**src/rtl/audio_dac_tx.sv**
```systemverilog
// audio_dac_tx: stereo DAC serializer, left-justified by default, I2S when AUDIO_DAC_I2S_EN is defined
module audio_dac_tx #(
    parameter int AUDIO_DATA_WIDTH = 24,
    parameter int SLOT_BITS        = 32,
    parameter int BCLK_DIV         = 4
) (
    input  logic                        clk,
    input  logic                        reset,
    input  logic [AUDIO_DATA_WIDTH-1:0] left,
    input  logic [AUDIO_DATA_WIDTH-1:0] right,
    input  logic                        in_valid,
    output logic                        in_ready,
    output logic                        aud_bclk,
    output logic                        aud_daclrck,
    output logic                        aud_dacdat,
    output logic                        underrun
);
    localparam int DW  = (BCLK_DIV > 1) ? $clog2(BCLK_DIV) : 1;
    localparam int FW  = 2 * SLOT_BITS;
    localparam int CW  = $clog2(FW);
    localparam int PAD = SLOT_BITS - AUDIO_DATA_WIDTH;
`ifdef AUDIO_DAC_I2S_EN
    localparam int   OFF      = 1;
    localparam logic LEFT_LVL = 1'b0;
`else
    localparam int   OFF      = 0;
    localparam logic LEFT_LVL = 1'b1;
`endif

    typedef enum logic {IDLE, RUN} state_t;

    state_t                      state, state_n;
    logic [DW-1:0]               div;
    logic [CW-1:0]               bit_cnt;
    logic [FW-1:0]               shreg;
    logic [FW-1:0]               frame;
    logic [SLOT_BITS-1:0]        slot_l, slot_r;
    logic [AUDIO_DATA_WIDTH-1:0] hold_l, hold_r;
    logic                        fall, start, accept;

    // Event decode and next frame image; an empty holding register (in_ready high) sends silence
    always_comb begin
        fall    = div == DW'(BCLK_DIV - 1);
        start   = fall && bit_cnt == '0;
        accept  = in_valid && in_ready;
        slot_l  = {hold_l, {PAD{1'b0}}} >> OFF;
        slot_r  = {hold_r, {PAD{1'b0}}} >> OFF;
        frame   = in_ready ? '0 : {slot_l, slot_r};
        state_n = state;
        if (state == IDLE && accept) state_n = RUN;
    end

    // State register
    always_ff @(posedge clk) begin
        if (reset) state <= IDLE;
        else       state <= state_n;
    end

    // Free-running bit clock divider: low for the first half period, high for the second
    always_ff @(posedge clk) begin
        if (reset) begin
            div      <= '0;
            aud_bclk <= 1'b0;
        end else begin
            div <= fall ? '0 : div + 1'b1;
            if (div == DW'(BCLK_DIV / 2 - 1)) aud_bclk <= 1'b1;
            else if (fall)                    aud_bclk <= 1'b0;
        end
    end

    // Bit counter, LR clock and MSB-first shifter, all advancing on bit clock falls
    always_ff @(posedge clk) begin
        if (reset) begin
            bit_cnt     <= '0;
            shreg       <= '0;
            aud_dacdat  <= 1'b0;
            aud_daclrck <= LEFT_LVL;
        end else if (fall) begin
            bit_cnt    <= (bit_cnt == CW'(FW - 1)) ? '0 : bit_cnt + 1'b1;
            aud_dacdat <= start ? frame[FW-1] : shreg[FW-1];
            shreg      <= start ? frame << 1 : shreg << 1;
            if (start)                              aud_daclrck <= LEFT_LVL;
            else if (bit_cnt == CW'(SLOT_BITS))     aud_daclrck <= ~LEFT_LVL;
        end
    end

    // Holding register: filled on handshake, emptied at frame start; in_ready doubles as the empty flag
    always_ff @(posedge clk) begin
        if (reset) begin
            in_ready <= 1'b1;
            hold_l   <= '0;
            hold_r   <= '0;
            underrun <= 1'b0;
        end else begin
            underrun <= start && in_ready && state == RUN;
            if (accept) begin
                hold_l   <= left;
                hold_r   <= right;
                in_ready <= 1'b0;
            end else if (start) begin
                in_ready <= 1'b1;
            end
        end
    end
endmodule
```
**config.mk**
```make
export PLATFORM = ihp-sg13g2
export DESIGN_NAME = audio_dac_tx
export DESIGN_NICKNAME = d
export VERILOG_FILES = /design/src/rtl/audio_dac_tx.sv
export SDC_FILE = /design/constraint.sdc
export NUM_CORES = 1
export LEC_CHECK = 0
export BUFFER_PORTS_ARGS = -buffer_cell sg13g2_buf_2
export CAP_MARGIN = 20
export CORE_AREA = 20 20 163 166
export DETAILED_ROUTE_END_ITERATION = 8
export DIE_AREA = 0 0 183 186
export PLACE_DENSITY_LB_ADDON = 0.25
export SLEW_MARGIN = 20
export SYNTH_ARGS = -nofsm -noshare
export SYNTH_HDL_FRONTEND = slang
export SYNTH_SLANG_ARGS = --single-unit
```
**constraint.sdc**
```tcl
create_clock -name clk -period 1.6 [get_ports clk]
set_clock_uncertainty 0.05 [all_clocks]
set_input_delay 0.16 -clock clk [delete_from_list [all_inputs] [get_ports clk]]
set_output_delay 0.16 -clock clk [all_outputs]
set_load 0.005 [all_outputs]
```
**ihp-sg13g2_excerpts/config.mk**
```make
# Some lines of ihp-sg13g2/config.mk
# A value set with ?= is a default, which the design's own settings replace.
export DONT_USE_CELLS += \
sg13g2_lgcp_1 \
sg13g2_sighold \
sg13g2_slgcp_1 \
sg13g2_dfrbp_2
export CORE_MARGIN ?= 17.5
export PLACE_DENSITY ?= 0.65
export MIN_ROUTING_LAYER    ?= Metal2
export MAX_ROUTING_LAYER    ?= Metal5
```
**ihp-sg13g2_excerpts/tech.lef**
```lef
# Some lines of ihp-sg13g2/lef/sg13g2_tech.lef
LAYER Metal2
  TYPE ROUTING ;
  DIRECTION VERTICAL ;
  PITCH 0.48 ;
  WIDTH 0.20 ;
END Metal2
LAYER Metal3
  TYPE ROUTING ;
  DIRECTION HORIZONTAL ;
  PITCH 0.42 ;
  WIDTH 0.20 ;
END Metal3
LAYER Metal4
  TYPE ROUTING ;
  DIRECTION VERTICAL ;
  PITCH 0.48 ;
  WIDTH 0.20 ;
END Metal4
LAYER Metal5
  TYPE ROUTING ;
  DIRECTION HORIZONTAL ;
  PITCH 0.42 ;
  WIDTH 0.20 ;
END Metal5
# Some lines of ihp-sg13g2/lef/sg13g2_stdcell.lef
SITE CoreSite
  CLASS CORE ;
  SIZE 0.48 BY 3.78 ;
END CoreSite
```
**ihp-sg13g2_excerpts/setRC.tcl**
```tcl
# Some lines of ihp-sg13g2/setRC.tcl
# kohm/um and pF/um, for estimates until the routed wires are extracted.
set_layer_rc -layer Metal2 -resistance 2.53519E-03 -capacitance 1.69121E-04
set_layer_rc -layer Metal3 -resistance 1.54329E-03 -capacitance 1.82832E-04
set_layer_rc -layer Metal4 -resistance 6.31424E-04 -capacitance 1.66454E-04
set_layer_rc -layer Metal5 -resistance 6.84051E-04 -capacitance 8.57431E-05
set_wire_rc -signal -resistance 2.07259E-03 -capacitance 1.73072E-04
set_wire_rc -clock -resistance 2.48603E-03 -capacitance 1.44812E-04
```
**ihp-sg13g2_excerpts/cells.lib**
```liberty
/* Excerpt of the cell library that the flow read, with its values unchanged. Cells: for some kinds
   of gate, the type with the most total area after synthesis of the first run. It also covers part
   of the worst setup path after layout of the first run. Some of that path's arcs have their delay
   table, with only the index points near the path's slews and loads. Further tables are examples,
   with their first few index points only. Other cells, attributes and tables are omitted. */
/* ihp-sg13g2/lib/sg13g2_stdcell_typ_1p20V_25C.lib */
library (sg13g2_stdcell_typ_1p20V_25C) {
  delay_model : table_lookup;
  capacitive_load_unit (1,pf);
  leakage_power_unit : "1pW";
  time_unit : "1ns";
  voltage_unit : "1V";
  input_threshold_pct_fall : 50;
  input_threshold_pct_rise : 50;
  nom_temperature : 25;
  nom_voltage : 1.2;
  output_threshold_pct_fall : 50;
  output_threshold_pct_rise : 50;
  slew_lower_threshold_pct_fall : 20;
  slew_lower_threshold_pct_rise : 20;
  slew_upper_threshold_pct_fall : 80;
  slew_upper_threshold_pct_rise : 80;
  operating_conditions (sg13g2_stdcell_typ_1p20V_25C) {
    process : 1;
    temperature : 25;
    voltage : 1.2;
  }
  lu_table_template (TIMING_DELAY_7x7ds1) {
    variable_1 : input_net_transition;
    variable_2 : total_output_net_capacitance;
  }
  power_lut_template (passive_POWER_7x1ds1) {
    variable_1 : input_transition_time;
  }
  cell (sg13g2_a21oi_1) {
    area : 9.072;
    cell_leakage_power : 114.477;
    pin (Y) {
      direction : "output";
      function : "!((A1*A2)+B1)";
      max_capacitance : 0.3;
    }
    pin (A1) {
      direction : "input";
      capacitance : 0.00301392;
      rise_capacitance : 0.00298592;
      fall_capacitance : 0.00304192;
    }
    pin (A2) {
      direction : "input";
      capacitance : 0.00304949;
      rise_capacitance : 0.00309582;
      fall_capacitance : 0.00300316;
    }
    pin (B1) {
      direction : "input";
      capacitance : 0.00287829;
      rise_capacitance : 0.0029488;
      fall_capacitance : 0.00280779;
    }
  }
  cell (sg13g2_buf_1) {
    area : 7.2576;
    cell_leakage_power : 110.317;
    pin (X) {
      direction : "output";
      function : "A";
      max_capacitance : 0.3;
      timing () {
        related_pin : "A";
        timing_sense : positive_unate;
        timing_type : combinational;
        cell_rise (TIMING_DELAY_7x7ds1) {
          index_1 ("0.0966, 0.174, 0.3294");
          index_2 ("0.0234, 0.039, 0.0648");
          values ( \
            "0.149228, 0.192875, 0.26469", \
            "0.170779, 0.214343, 0.286279", \
            "0.202704, 0.246186, 0.317797" \
          );
        }
      }
    }
    pin (A) {
      direction : "input";
      capacitance : 0.00226339;
      rise_capacitance : 0.00229273;
      fall_capacitance : 0.00223405;
    }
  }
  cell (sg13g2_dfrbpq_1) {
    area : 48.9888;
    cell_leakage_power : 510.516;
    pin (Q) {
      direction : "output";
      function : "IQ";
      max_capacitance : 0.3;
      timing () {
        related_pin : "CLK";
        timing_sense : non_unate;
        timing_type : rising_edge;
        cell_rise (TIMING_DELAY_7x7ds1) {
          index_1 ("0.0186, 0.0966");
          index_2 ("0.0234, 0.039");
          values ( \
            "0.221556, 0.264872", \
            "0.259702, 0.303134" \
          );
        }
      }
    }
    pin (CLK) {
      direction : "input";
      capacitance : 0.00276968;
      rise_capacitance : 0.00296935;
      fall_capacitance : 0.00253673;
      internal_power () {
        rise_power (passive_POWER_7x1ds1) {
          index_1 ("0.0186, 0.0966");
          values ( \
            "0.0110468, 0.0106605" \
          );
        }
      }
    }
    pin (D) {
      direction : "input";
      capacitance : 0.00141962;
      rise_capacitance : 0.00140953;
      fall_capacitance : 0.00142972;
    }
    pin (RESET_B) {
      direction : "input";
      capacitance : 0.00508666;
      rise_capacitance : 0.00509659;
      fall_capacitance : 0.00507838;
    }
    ff (IQ,IQN) {
      clear : "RESET_B'";
      clocked_on : "CLK";
      next_state : "D";
    }
  }
  cell (sg13g2_nand2_1) {
    area : 7.2576;
    cell_leakage_power : 81.2456;
    pin (Y) {
      direction : "output";
      function : "!(A*B)";
      max_capacitance : 0.3;
      timing () {
        related_pin : "A";
        timing_sense : negative_unate;
        timing_type : combinational;
        cell_fall (TIMING_DELAY_7x7ds1) {
          index_1 ("0.0966, 0.174");
          index_2 ("0.001, 0.0234, 0.039");
          values ( \
            "0.0529312, 0.165599, 0.230177", \
            "0.0657727, 0.201198, 0.27019" \
          );
        }
      }
    }
    pin (A) {
      direction : "input";
      capacitance : 0.00288593;
      rise_capacitance : 0.00292764;
      fall_capacitance : 0.00284422;
    }
    pin (B) {
      direction : "input";
      capacitance : 0.00297812;
      rise_capacitance : 0.00309603;
      fall_capacitance : 0.0028602;
    }
  }
  cell (sg13g2_nand3_1) {
    area : 9.072;
    pin (Y) {
      direction : "output";
      function : "!(A*B*C)";
      max_capacitance : 0.3;
      timing () {
        related_pin : "B";
        timing_sense : negative_unate;
        timing_type : combinational;
        cell_rise (TIMING_DELAY_7x7ds1) {
          index_1 ("0.0186, 0.0966, 0.174");
          index_2 ("0.001, 0.0234");
          values ( \
            "0.0295372, 0.0930953", \
            "0.057047, 0.136423", \
            "0.0721303, 0.171405" \
          );
        }
      }
    }
    pin (A) {
      direction : "input";
      capacitance : 0.00287977;
      rise_capacitance : 0.00291574;
      fall_capacitance : 0.0028438;
    }
    pin (B) {
      direction : "input";
      capacitance : 0.00300949;
      rise_capacitance : 0.00311491;
      fall_capacitance : 0.00290407;
    }
    pin (C) {
      direction : "input";
      capacitance : 0.00297917;
      rise_capacitance : 0.00310025;
      fall_capacitance : 0.00285809;
    }
  }
  cell (sg13g2_nor4_2) {
    area : 21.7728;
    pin (Y) {
      direction : "output";
      function : "!(A+B+C+D)";
      max_capacitance : 0.6;
      timing () {
        related_pin : "C";
        timing_sense : negative_unate;
        timing_type : combinational;
        cell_rise (TIMING_DELAY_7x7ds1) {
          index_1 ("0.0966, 0.174, 0.3294");
          index_2 ("0.001, 0.0468");
          values ( \
            "0.115165, 0.392629", \
            "0.13108, 0.416917", \
            "0.153907, 0.466131" \
          );
        }
      }
    }
    pin (A) {
      direction : "input";
      capacitance : 0.00575888;
      rise_capacitance : 0.00569235;
      fall_capacitance : 0.0058254;
    }
    pin (B) {
      direction : "input";
      capacitance : 0.00571716;
      rise_capacitance : 0.00569981;
      fall_capacitance : 0.0057345;
    }
    pin (C) {
      direction : "input";
      capacitance : 0.00567206;
      rise_capacitance : 0.00570015;
      fall_capacitance : 0.00564397;
    }
    pin (D) {
      direction : "input";
      capacitance : 0.00553397;
      rise_capacitance : 0.00571868;
      fall_capacitance : 0.00534926;
    }
  }
}
```
* Use of the excerpt's cells after synthesis of the first run *
instances and area
  library cell                   number  area of all instances (µm²)
  dfrbpq_1                       117     5731.7
  nand2_1                        156     1132.2
  nand3_1                        103     934.4
  a21oi_1                        58      526.2
  buf_1                          43      312.1
  nor4_2                         1       21.8
  types not in the excerpt (17)  96      1001.5
  total                          574     9659.8

* Slew, load and delay along the final worst setup path of the first run *
Extracted parasitics: loads include the wires, and delays are computed at the effective capacitance, not at the whole load.

start of the path
  path type = reg2reg
  clock arrival at the launching flip-flop = 0.3581 ns

arcs
  library cell  arc       edge in and out  wire delay to the input (ns)  slew at the input (ns)  fanout  load (pF)  arc delay (ns)
  dfrbpq_1      CLK -> Q  rise -> rise     0.0000                        0.0240                  6       0.0303     0.2428
  nand2_1       A -> Y    rise -> fall     0.0007                        0.1284                  6       0.0278     0.1989
  nor4_2        C -> Y    fall -> rise     0.0004                        0.1740                  2       0.0078     0.1732
  buf_1         A -> X    rise -> rise     0.0001                        0.1381                  5       0.0252     0.1657
  buf_1         A -> X    rise -> rise     0.0002                        0.1094                  8       0.0380     0.1929
  nand4_1       D -> Y    rise -> fall     0.0009                        0.1604                  1       0.0092     0.1912
  nand3_1       B -> Y    fall -> rise     0.0001                        0.1400                  1       0.0027     0.0724

at the end point
  arrival time = 1.5977 ns
  data required time = 1.7831 ns
  setup slack = 0.1854 ns

==> flow_summary.yaml, run 1 <==
timing:
  hold_violations: 0
  rsz0062_at_grt: "no"
  fin_crit_ps: 1410
  drv_fanout: 1
  setup_viol: 0
  fin_tns_setup_ps: 0
  max_freq_ghz: 0.707
  relSlewSlack: 0.919
  period_share: 0.884
  worst_slew_pin_slew_ps: 203
  drv_slew: 0
die:
  die_h_um: 186
  dieWidth_um: 183
  fp-row-count: 37
  io-pin-count: 56
  core_sq_mm: 0.0199
  start_util: 0.484
  taps: 0
  die_area_sq_mm: 0.0340
global_route:
  antenna_found_initial: 0
  grt_overflow: 0
  grtUsageTotal: 0.0750
  gr-usage-metal2: 0.206
  use_metal3: 0.106
  grt_pass1_wl_um: 30000
  grt_max_degree: 17
  grt_pass1_vias: 4889
  grt.metal4_usage: 0.000672
  grt-busiest-layer: "Metal2"
job:
  drv_cap: 0
layout:
  diodes: 0
  layout.cells.non_filler: 882
  drive_gt1_frac: 0.124
  fill_cells: 940
  nNetsFinal: 924
  area_growth_pct: 40.4
worst_setup_path:
  critPathRequiredTime_ps: 1780
  worstReg2RegStart: "div[0]"
  start_kind: "register"
  worst-setup-path-type: "reg -> reg"
  reg2reg_slack_ps: 190
  ff2ff_path_depth: 6
  timing.rr.end: "shreg[12]"
  crit_fanout: 8
  crit_path_end_kind: "register"
  cp.arrival_ps: 1600
clocking:
  clk_pin_slew_ps: 20
  htreeDepth: 5
  root_buffer: "buf_8"
  cts_resized: 0
  cts_tree: "built"
  numClockSinks: 117
  clk_latency_ps: 360
  numCtsBuffers: 49
  clk_path_buf_depth: 3
routing:
  antenna_left: 0
  drt_first_pass_iters: 4
  detail_route.vias_per_cell: 5.24
  routedWlPerCell_um: 20.7
  drt_iter0_markers: 205
  routed_wl_um: 18200
  routed-via-count: 4621
  drc_errors: 0
power:
  vdd_drop_max_mv: 10.4
  p_leak_nw: 500
  power.density_mw_per_mm2: 636
min_path:
  holdPathStages: 3
  hp-class: "in -> reg"
  min-delay-start: "reset"
  hold_end: "shreg[38]"
synthesis:
  avgSynthCellArea_sq_um: 16.8
  synthesis.area_sq_mm: 0.00966
  seq_area_frac_synth: 0.593
  ys_warn_count: 1
  synth_cell_types: 23
  synth-seq-cells: 117
  syn_inst: 574
placed_design:
  hpwl_um: 13400
  dp.cells: 774
  gp_congestion: 0.506
  io_buffers: 55
outcome:
  outcome: "complete, but fails checks"
  violations: "max-fanout violations"
## report_power, final
group	switching (mW)	total [mW]	internal [mW]
logic	0.225	0.398	0.174
clock network	1.15	4.12	2.98
registers	0.0341	4.10	4.06
total	1.41	8.62	7.21
## what timing repair did
item                                   in CTS  in global routing
endpoints found under the hold margin      48                  0
hold buffers                               48                  0
setup buffers                               0                  0
## layout make-up
class | count | area, sq um | area share
tie | 117 | 849 | 0.0626
sequential | 117 | 5730 | 0.423
clock inverter | 11 | 59.9 | 0.00442
inverter | 3 | 16.3 | 0.00120
timing repair buffer | 188 | 1940 | 0.143
multi-input combinational | 397 | 3460 | 0.255
clock buffer | 49 | 1500 | 0.111
## through the flow
step / total power [mW] / cell area, sq um / setup WS [ps] / utilization / hold WS, ps
global route: 8.87 / 13600 / 46.4 / 0.680 / 51.7
CTS: 8.65 / 13600 / 190 / 0.680 / 33.9
detailed placement: 4.45 / 11200 / 212 / 0.562 / 238
global placement: 4.44 / 11200 / 302 / 0.562 / 235
finish: 8.62 / 13600 / 185 / 0.680 / 52.2
floorplan: 4.31 / 10500 / 469 / - / 216
## state kept, by name, summed over array words and instances, names as in the netlist
signal,cells
shreg,55
hold_l,24
hold_r,24
bit_cnt,6
div,2
aud_bclk,1
aud_dacdat,1
aud_daclrck,1
in_ready,1
state,1
underrun,1
## placed cells by master (no fill, tap or decap)
cell type,Yosys,routed
buf_8,1,34
dfrbpq_1,117,117
xnor2_1,3,3
nor2b_1,2,2
and4_1,1,1
dlygate4sd3_1,0,48
nand4_1,48,48
a21oi_1,58,58
buf_16,0,16
nand3_1,103,103
xor2_1,4,4
or3_1,1,1
buf_1,43,81
tiehi,1,117
or4_1,2,2
nand2_1,156,156
nor4_1,1,1
nor2_1,11,11
inv_1,3,14
nor4_2,1,1
o21ai_1,2,2
buf_2,12,55
and2_1,2,2
a22oi_1,1,1
buf_4,0,3
nand2b_1,1,1
## critical path: stages (launching register included)
cell      delay, ps
dfrbpq_1        240
nand2_1         200
nor4_2          170
buf_1           170
buf_1           190
nand4_1         190
nand3_1          70
## cell families (layout without fill, tap and decap cells)
group / Yosys count / count (layout) / share of synthesized area
AO/OA/AOI/OAI: 61 / 61 / 0.0575
XOR/XNOR: 7 / 7 / 0.0105
buffers and inverters: 59 / 251 / 0.0477
flip-flops: 117 / 117 / 0.593
other: 1 / 117 / 0.000751
AND/OR/NAND/NOR: 329 / 329 / 0.290
## worst max path at each step
stage	startpoint	endpoint	cells past startpoint
5_1_grt	div[0]	shreg[12]	6
4_1_cts	div[0]	shreg[12]	6
3_5_place_dp	div[0]	shreg[12]	6
6_report	div[0]	shreg[12]	6
2_1_floorplan	bit_cnt[0]	shreg[46]	6
3_3_place_gp	div[0]	shreg[18]	6
## cells in the mapped netlist (all sizes together)
| cell type | count | area (sq um) |
|---|---|---|
| nand2 | 156 | 1130 |
| dfrbpq | 117 | 5730 |
| nand3 | 103 | 934 |
| a21oi | 58 | 526 |
| buf | 56 | 445 |
| nand4 | 48 | 523 |
| nor2 | 11 | 79.8 |
| xor2 | 4 | 58.1 |
| inv | 3 | 16.3 |
| xnor2 | 3 | 43.5 |
| and2 | 2 | 18.1 |
| nor2b | 2 | 18.1 |
| nor4 | 2 | 32.7 |
| o21ai | 2 | 18.1 |
| or4 | 2 | 29.0 |
| a22oi | 1 | 10.8 |
| and4 | 1 | 14.5 |
| nand2b | 1 | 9.07 |
| or3 | 1 | 12.7 |
| tiehi | 1 | 7.26 |
## per-layer routing
| metal | routed length, um | up-vias |
|---|---|---|
| Metal1 | - | 2566 |
| Metal2 | 10600 | 2001 |
| Metal3 | 7290 | 54 |
| Metal4 | 315 | 0 |
| Metal5 | 0 | - |
Power figures use the tool's default switching activity.
==> run 2, diff against run 1 <==
PLACE_DENSITY = 0.69   (was default)
PLACE_DENSITY_LB_ADDON = default   (was 0.25)
==> run 2 against run 1 <==
Net effect: the run still ends with max-fanout violations unresolved; setup slack got worse by 16 ps; sequential power barely moved; count of clock-buffer cells in the layout did not move; final area fell by 0.63%; sequential share of layout area rose by 0.27 points; fmax fell by 1.1%; global-route usage rose by 0.23 points; first-iteration DRC count rose by 40%; critical path depth rose by 1; clock power rose by 1%; hold slack improved by 6.6 ps; sequential cell count did not move.
==> flow_summary.yaml, run 2 (synthesis gave the netlist of run 1 again) <==
worst_setup_path:
  crit_fanout: 8
  ff2ff_path_depth: 7
  cp_slowest_cell: "dfrbpq_1"
  crit_path_frequent_cell: "buf_1"
  crit_buf_inv: 3
  cp.arrival_ps: 1620
  crit_family: "simple AND/OR/NAND/NOR gates"
  worstPathCellList: "nand2_1, nor2_1, buf_1, buf_1, buf_2, nand4_1, nand3_1"
  cpPeakStageDelay_ps: 240
  worstReg2RegStart: "div[0]"
  reg2reg_slack_ps: 170
  timing.rr.end: "shreg[31]"
  cp.depth: 7
  critPathRequiredTime_ps: 1790
  crit_path_end_kind: "register"
  start_kind: "register"
  worst-setup-path-type: "reg -> reg"
timing:
  fin_tns_setup_ps: 0
  period_share: 0.894
  worst_slew_pin_slew_ps: 313
  hold_violations: 0
  drv_slew: 0
  rsz0062_at_grt: "no"
  fin_crit_ps: 1430
  setup_viol: 0
  max_freq_ghz: 0.699
  relSlewSlack: 0.875
  drv_fanout: 1
die:
  taps: 0
  die_area_sq_mm: 0.0340
  core_sq_mm: 0.0199
  dieWidth_um: 183
  io-pin-count: 56
  start_util: 0.484
  fp-row-count: 37
  die_h_um: 186
global_route:
  antenna_found_initial: 0
  grt_overflow: 0
  grt_pass1_wl_um: 30500
  grtUsageTotal: 0.0773
  grt_pass1_vias: 4850
  grt_max_degree: 17
power:
  vdd_drop_max_mv: 10.0
  swShare: 0.166
  p_seq_frac: 0.474
  p_comb_frac: 0.045
  intPower_mw: 7.21
  p_leak_nw: 508
  power.density_mw_per_mm2: 642
  clkPwrFrac: 0.481
  switching_power_mw: 1.44
routing:
  routedWlPerCell_um: 21.5
  routed_wl_um: 18800
  wl_metal3_um: 7630
  drt-metal2-wl_um: 10500
  dr_wl_metal4_um: 610
  routed-via-count: 4740
  detail_route.vias_per_cell: 5.43
  drt_first_pass_iters: 5
  drc_errors: 0
  topRoutingLayerUsed: "Metal4"
  drt_iter0_markers: 286
  antenna_left: 0
outcome:
  outcome: "complete, but fails checks"
  violations: "max-fanout violations"
clocking:
  clk_latency_ps: 370
  ctsHoldBuffers: 48
  postCtsSetupBuffers: 0
  root_buffer: "buf_8"
  numCtsBuffers: 49
  clk_pin_slew_ps: 20
  numClockSinks: 117
  htreeDepth: 5
  cts_resized: 0
  clk_path_buf_depth: 3
  cts_tree: "built"
layout:
  fill_cells: 932
  largestRegisters: "shreg: 55 flops, hold_l: 24 flops, hold_r: 24 flops"
  layout.cells.non_filler: 873
  top_register: "shreg"
  drive_gt1_frac: 0.128
  diodes: 0
  multi_input_area_sq_mm: 0.00346
  area_growth_pct: 39.5
  final_common_cell: "nand2_1"
  nNetsFinal: 915
  seq_area_sq_mm: 0.00573
  final_cell_mix: "nand2_1, dfrbpq_1, tiehi, nand3_1, buf_1"
  largest_reg_flops: 55
placed_design:
  gp_congestion: 0.500
  hpwl_um: 13100
  io_buffers: 55
  dp.cells: 765
min_path:
  holdPathStages: 3
  hp-class: "in -> reg"
  hold_end: "hold_r[18]"
  min-delay-start: "reset"
job:
  drv_cap: 0
[run 2: cell count changes in the layout (fill, tap and decap cells not counted), sizes merged]
| cell | before | now |
|---|---|---|
| buf | 189 | 180 |
[run 2: how the worst max path moves through the flow]
stage / startpoint / to / slack, ps
after floorplan: bit_cnt[0] / shreg[46] / 470
after global placement: bit_cnt[0] / shreg[31] / 310
after detailed placement: div[0] / shreg[57] / 210
after CTS: div[0] / shreg[31] / 200
after global routing: div[0] / shreg[57] / 80
final: div[0] / shreg[31] / 170
[run 2: tightest hold or removal path: stages]
cell	delay, ps
buf_2	90
buf_1	130
a21oi_1	50
[run 2: cell type report]
class,count,share of cell area
multi-input cells,397,0.257
flip-flops and latches,117,0.425
clock buffers,49,0.112
repair buffers,179,0.137
tie cells,117,0.0630
clock inverters,11,0.00444
inverters,3,0.00121
[run 2: power by group through the flow]
stage                     Sequential, mW  Combinational, mW  Clock (mW)
final                               4.10              0.391        4.16
after global routing                4.11              0.435        4.37
after CTS                           4.10              0.384        4.19
after detailed placement            4.13              0.310           0
after global placement              4.13              0.302           0
after floorplan                     4.11              0.196           0
[run 2: metal layers]
metal / vias up / global-route usage
Metal2: 2074 / 0.210
Metal1: 2546 / -
Metal5: - / 0
Metal4: 0 / 0.000538
Metal3: 120 / 0.112
[run 2: through the flow]
step	utilization	cell area [sq um]	worst slack [ps]	hold slack [ps]	total power [mW]
global route	0.676	13500	77.1	60.6	8.91
detailed placement	0.558	11100	214	239	4.44
CTS	0.676	13500	199	58.2	8.67
floorplan	-	10500	469	216	4.31
finish	0.676	13500	169	58.8	8.65
global placement	0.558	11100	310	234	4.43
==> run 3, diff against run 2 <==
CORE_AREA = 20 20 154 157   (was 20 20 163 166)
DIE_AREA = 0 0 174 177   (was 0 0 183 186)
PLACE_DENSITY = 0.77   (was 0.69)
==> run 3 against run 2 <==
Net effect: utilization increased by 5.6 points; count of clock-buffer cells in the layout unchanged; largest power group is now registers; critical path type unchanged; critical endpoint is now shreg[60]; global-route usage increased by 0.70 points; sequential cell count unchanged; clock power decreased by 43%; register-to-register slack improved by 40 ps; the run still ends with max-fanout violations unresolved; non-clock buffer count increased by 7; power decreased by 20%; largest cell class unchanged.
==> flow_summary.yaml, run 3 (synthesis gave the netlist of run 1 again) <==
timing:
  period_share: 0.867
  rsz0062_at_grt: "no"
  setup_viol: 0
  relSlewSlack: 0.924
  drv_fanout: 1
  holdWs_ps: 39.5
  fin_crit_ps: 1390
  max_freq_ghz: 0.721
  fin_tns_setup_ps: 0
  drv_slew: 0
  hold_violations: 0
  worst_slew_pin_slew_ps: 190
global_route:
  grt_overflow: 0
  grt-busiest-layer: "Metal2"
  grt.metal4_usage: 0.00224
  gr-usage-metal2: 0.231
  grt_pass1_wl_um: 30600
  grt_max_degree: 17
  antenna_found_initial: 0
  grtUsageTotal: 0.0844
  use_metal3: 0.119
  grt_pass1_vias: 4980
layout:
  diodes: 0
  drive_gt1_frac: 0.131
  area_growth_pct: 33.7
  nNetsFinal: 922
  largestRegisters: "shreg: 55 flops, hold_l: 24 flops, hold_r: 24 flops"
  final_cell_mix: "nand2_1, dfrbpq_1, tiehi, nand3_1, buf_1"
  largest_reg_flops: 55
  final_common_cell: "nand2_1"
  top_register: "shreg"
min_path:
  min-delay-start: "in_valid"
  hp-class: "in -> reg"
routing:
  detail_route.vias_per_cell: 5.45
  antenna_left: 0
  routed_wl_um: 18500
  routed-via-count: 4798
  drt_iter0_markers: 279
  wl_metal3_um: 7430
  drc_errors: 0
  drt-metal2-wl_um: 10500
  dr_wl_metal4_um: 561
  routedWlPerCell_um: 21.1
  drt_first_pass_iters: 5
power:
  power.density_mw_per_mm2: 532
  vdd_drop_max_mv: 7.75
  p_leak_nw: 375
outcome:
  outcome: "complete, but fails checks"
  violations: "max-fanout violations"
clocking:
  cts_resized: 0
  numCtsBuffers: 49
  root_buffer: "buf_4"
  clk_path_buf_depth: 3
  htreeDepth: 5
  postCtsSetupBuffers: 0
  clk_pin_slew_ps: 40
  ctsHoldBuffers: 50
  numClockSinks: 117
  cts_tree: "built"
  clk_latency_ps: 420
worst_setup_path:
  worstPathCellList: "nand2_1, or4_1, buf_1, buf_2, nand3_1, nand3_1"
  start_kind: "register"
  crit_fanout: 8
  startpoint: "div[0]"
  worst-setup-path-type: "reg -> reg"
  cp.arrival_ps: 1620
  cpPeakStageDelay_ps: 320
  cp_slowest_cell: "or4_1"
  worstReg2RegStart: "div[0]"
  crit_path_end_kind: "register"
  critPathRequiredTime_ps: 1830
  crit_family: "simple AND/OR/NAND/NOR gates"
  crit_buf_inv: 2
  crit_path_frequent_cell: "nand3_1"
die:
  die_area_sq_mm: 0.0308
  dieWidth_um: 174
  taps: 0
  start_util: 0.547
  io-pin-count: 56
  fp-row-count: 35
  core_sq_mm: 0.0177
  die_h_um: 177
placed_design:
  gp_congestion: 0.521
  io_buffers: 55
  hpwl_um: 13300
job:
  drv_cap: 0
==> run 3: per-stage QoR <==
stage | std cells | setup slack (ps) | util | total power, mW | area [sq um]
6_report | 880 | 214 | 0.732 | 6.87 | 12900
5_1_grt | 880 | 51.3 | 0.732 | 7.10 | 12900
4_1_cts | 880 | 222 | 0.732 | 6.88 | 12900
3_5_place_dp | 770 | 240 | 0.633 | 4.44 | 11200
3_3_place_gp | 770 | 294 | 0.633 | 4.43 | 11200
2_1_floorplan | 690 | 469 | - | 4.31 | 10500
==> run 3: metal layers <==
metal | vias to the layer above | part of all wire
Metal1 | 2552 | -
Metal2 | 2123 | 0.57
Metal3 | 119 | 0.40
Metal4 | 4 | 0.030
Metal5 | - | 0.00011
==> run 3: area by class of cell <==
type,instances,area [sq um]
Clock buffer,49,856
Clock inverter,11,59.9
Multi-Input combinational cell,397,3460
Inverter,3,16.3
Sequential cell,117,5730
Tie cell,117,849
Fill cell,807,4740
Timing Repair Buffer,186,1940
==> run 3: worst min-delay path, delay by kind of cell <==
kind | cells | cell delay (ps)
AND/OR/NAND/NOR | 2 | 190
buffers and inverters | 1 | 60
AO/OA/AOI/OAI | 1 | 50
==> run 3: path summary, 6_finish.rpt <==
| kind | end | slack, ps | depth (start not counted) |
|---|---|---|---|
| worst max-delay path | shreg[60] | 210 | 6 |
| worst max register to register | shreg[60] | 210 | 6 |
| worst min register to register | shreg[35] | 250 | 2 |
| worst min-delay path | hold_r[10] | 40 | 4 |
==> run 3: report_power, final <==
group | internal, mW | switching [mW] | total (mW)
registers | 4.05 | 0.0347 | 4.09
logic | 0.174 | 0.226 | 0.399
clock network | 1.50 | 0.886 | 2.39
total | 5.73 | 1.15 | 6.87
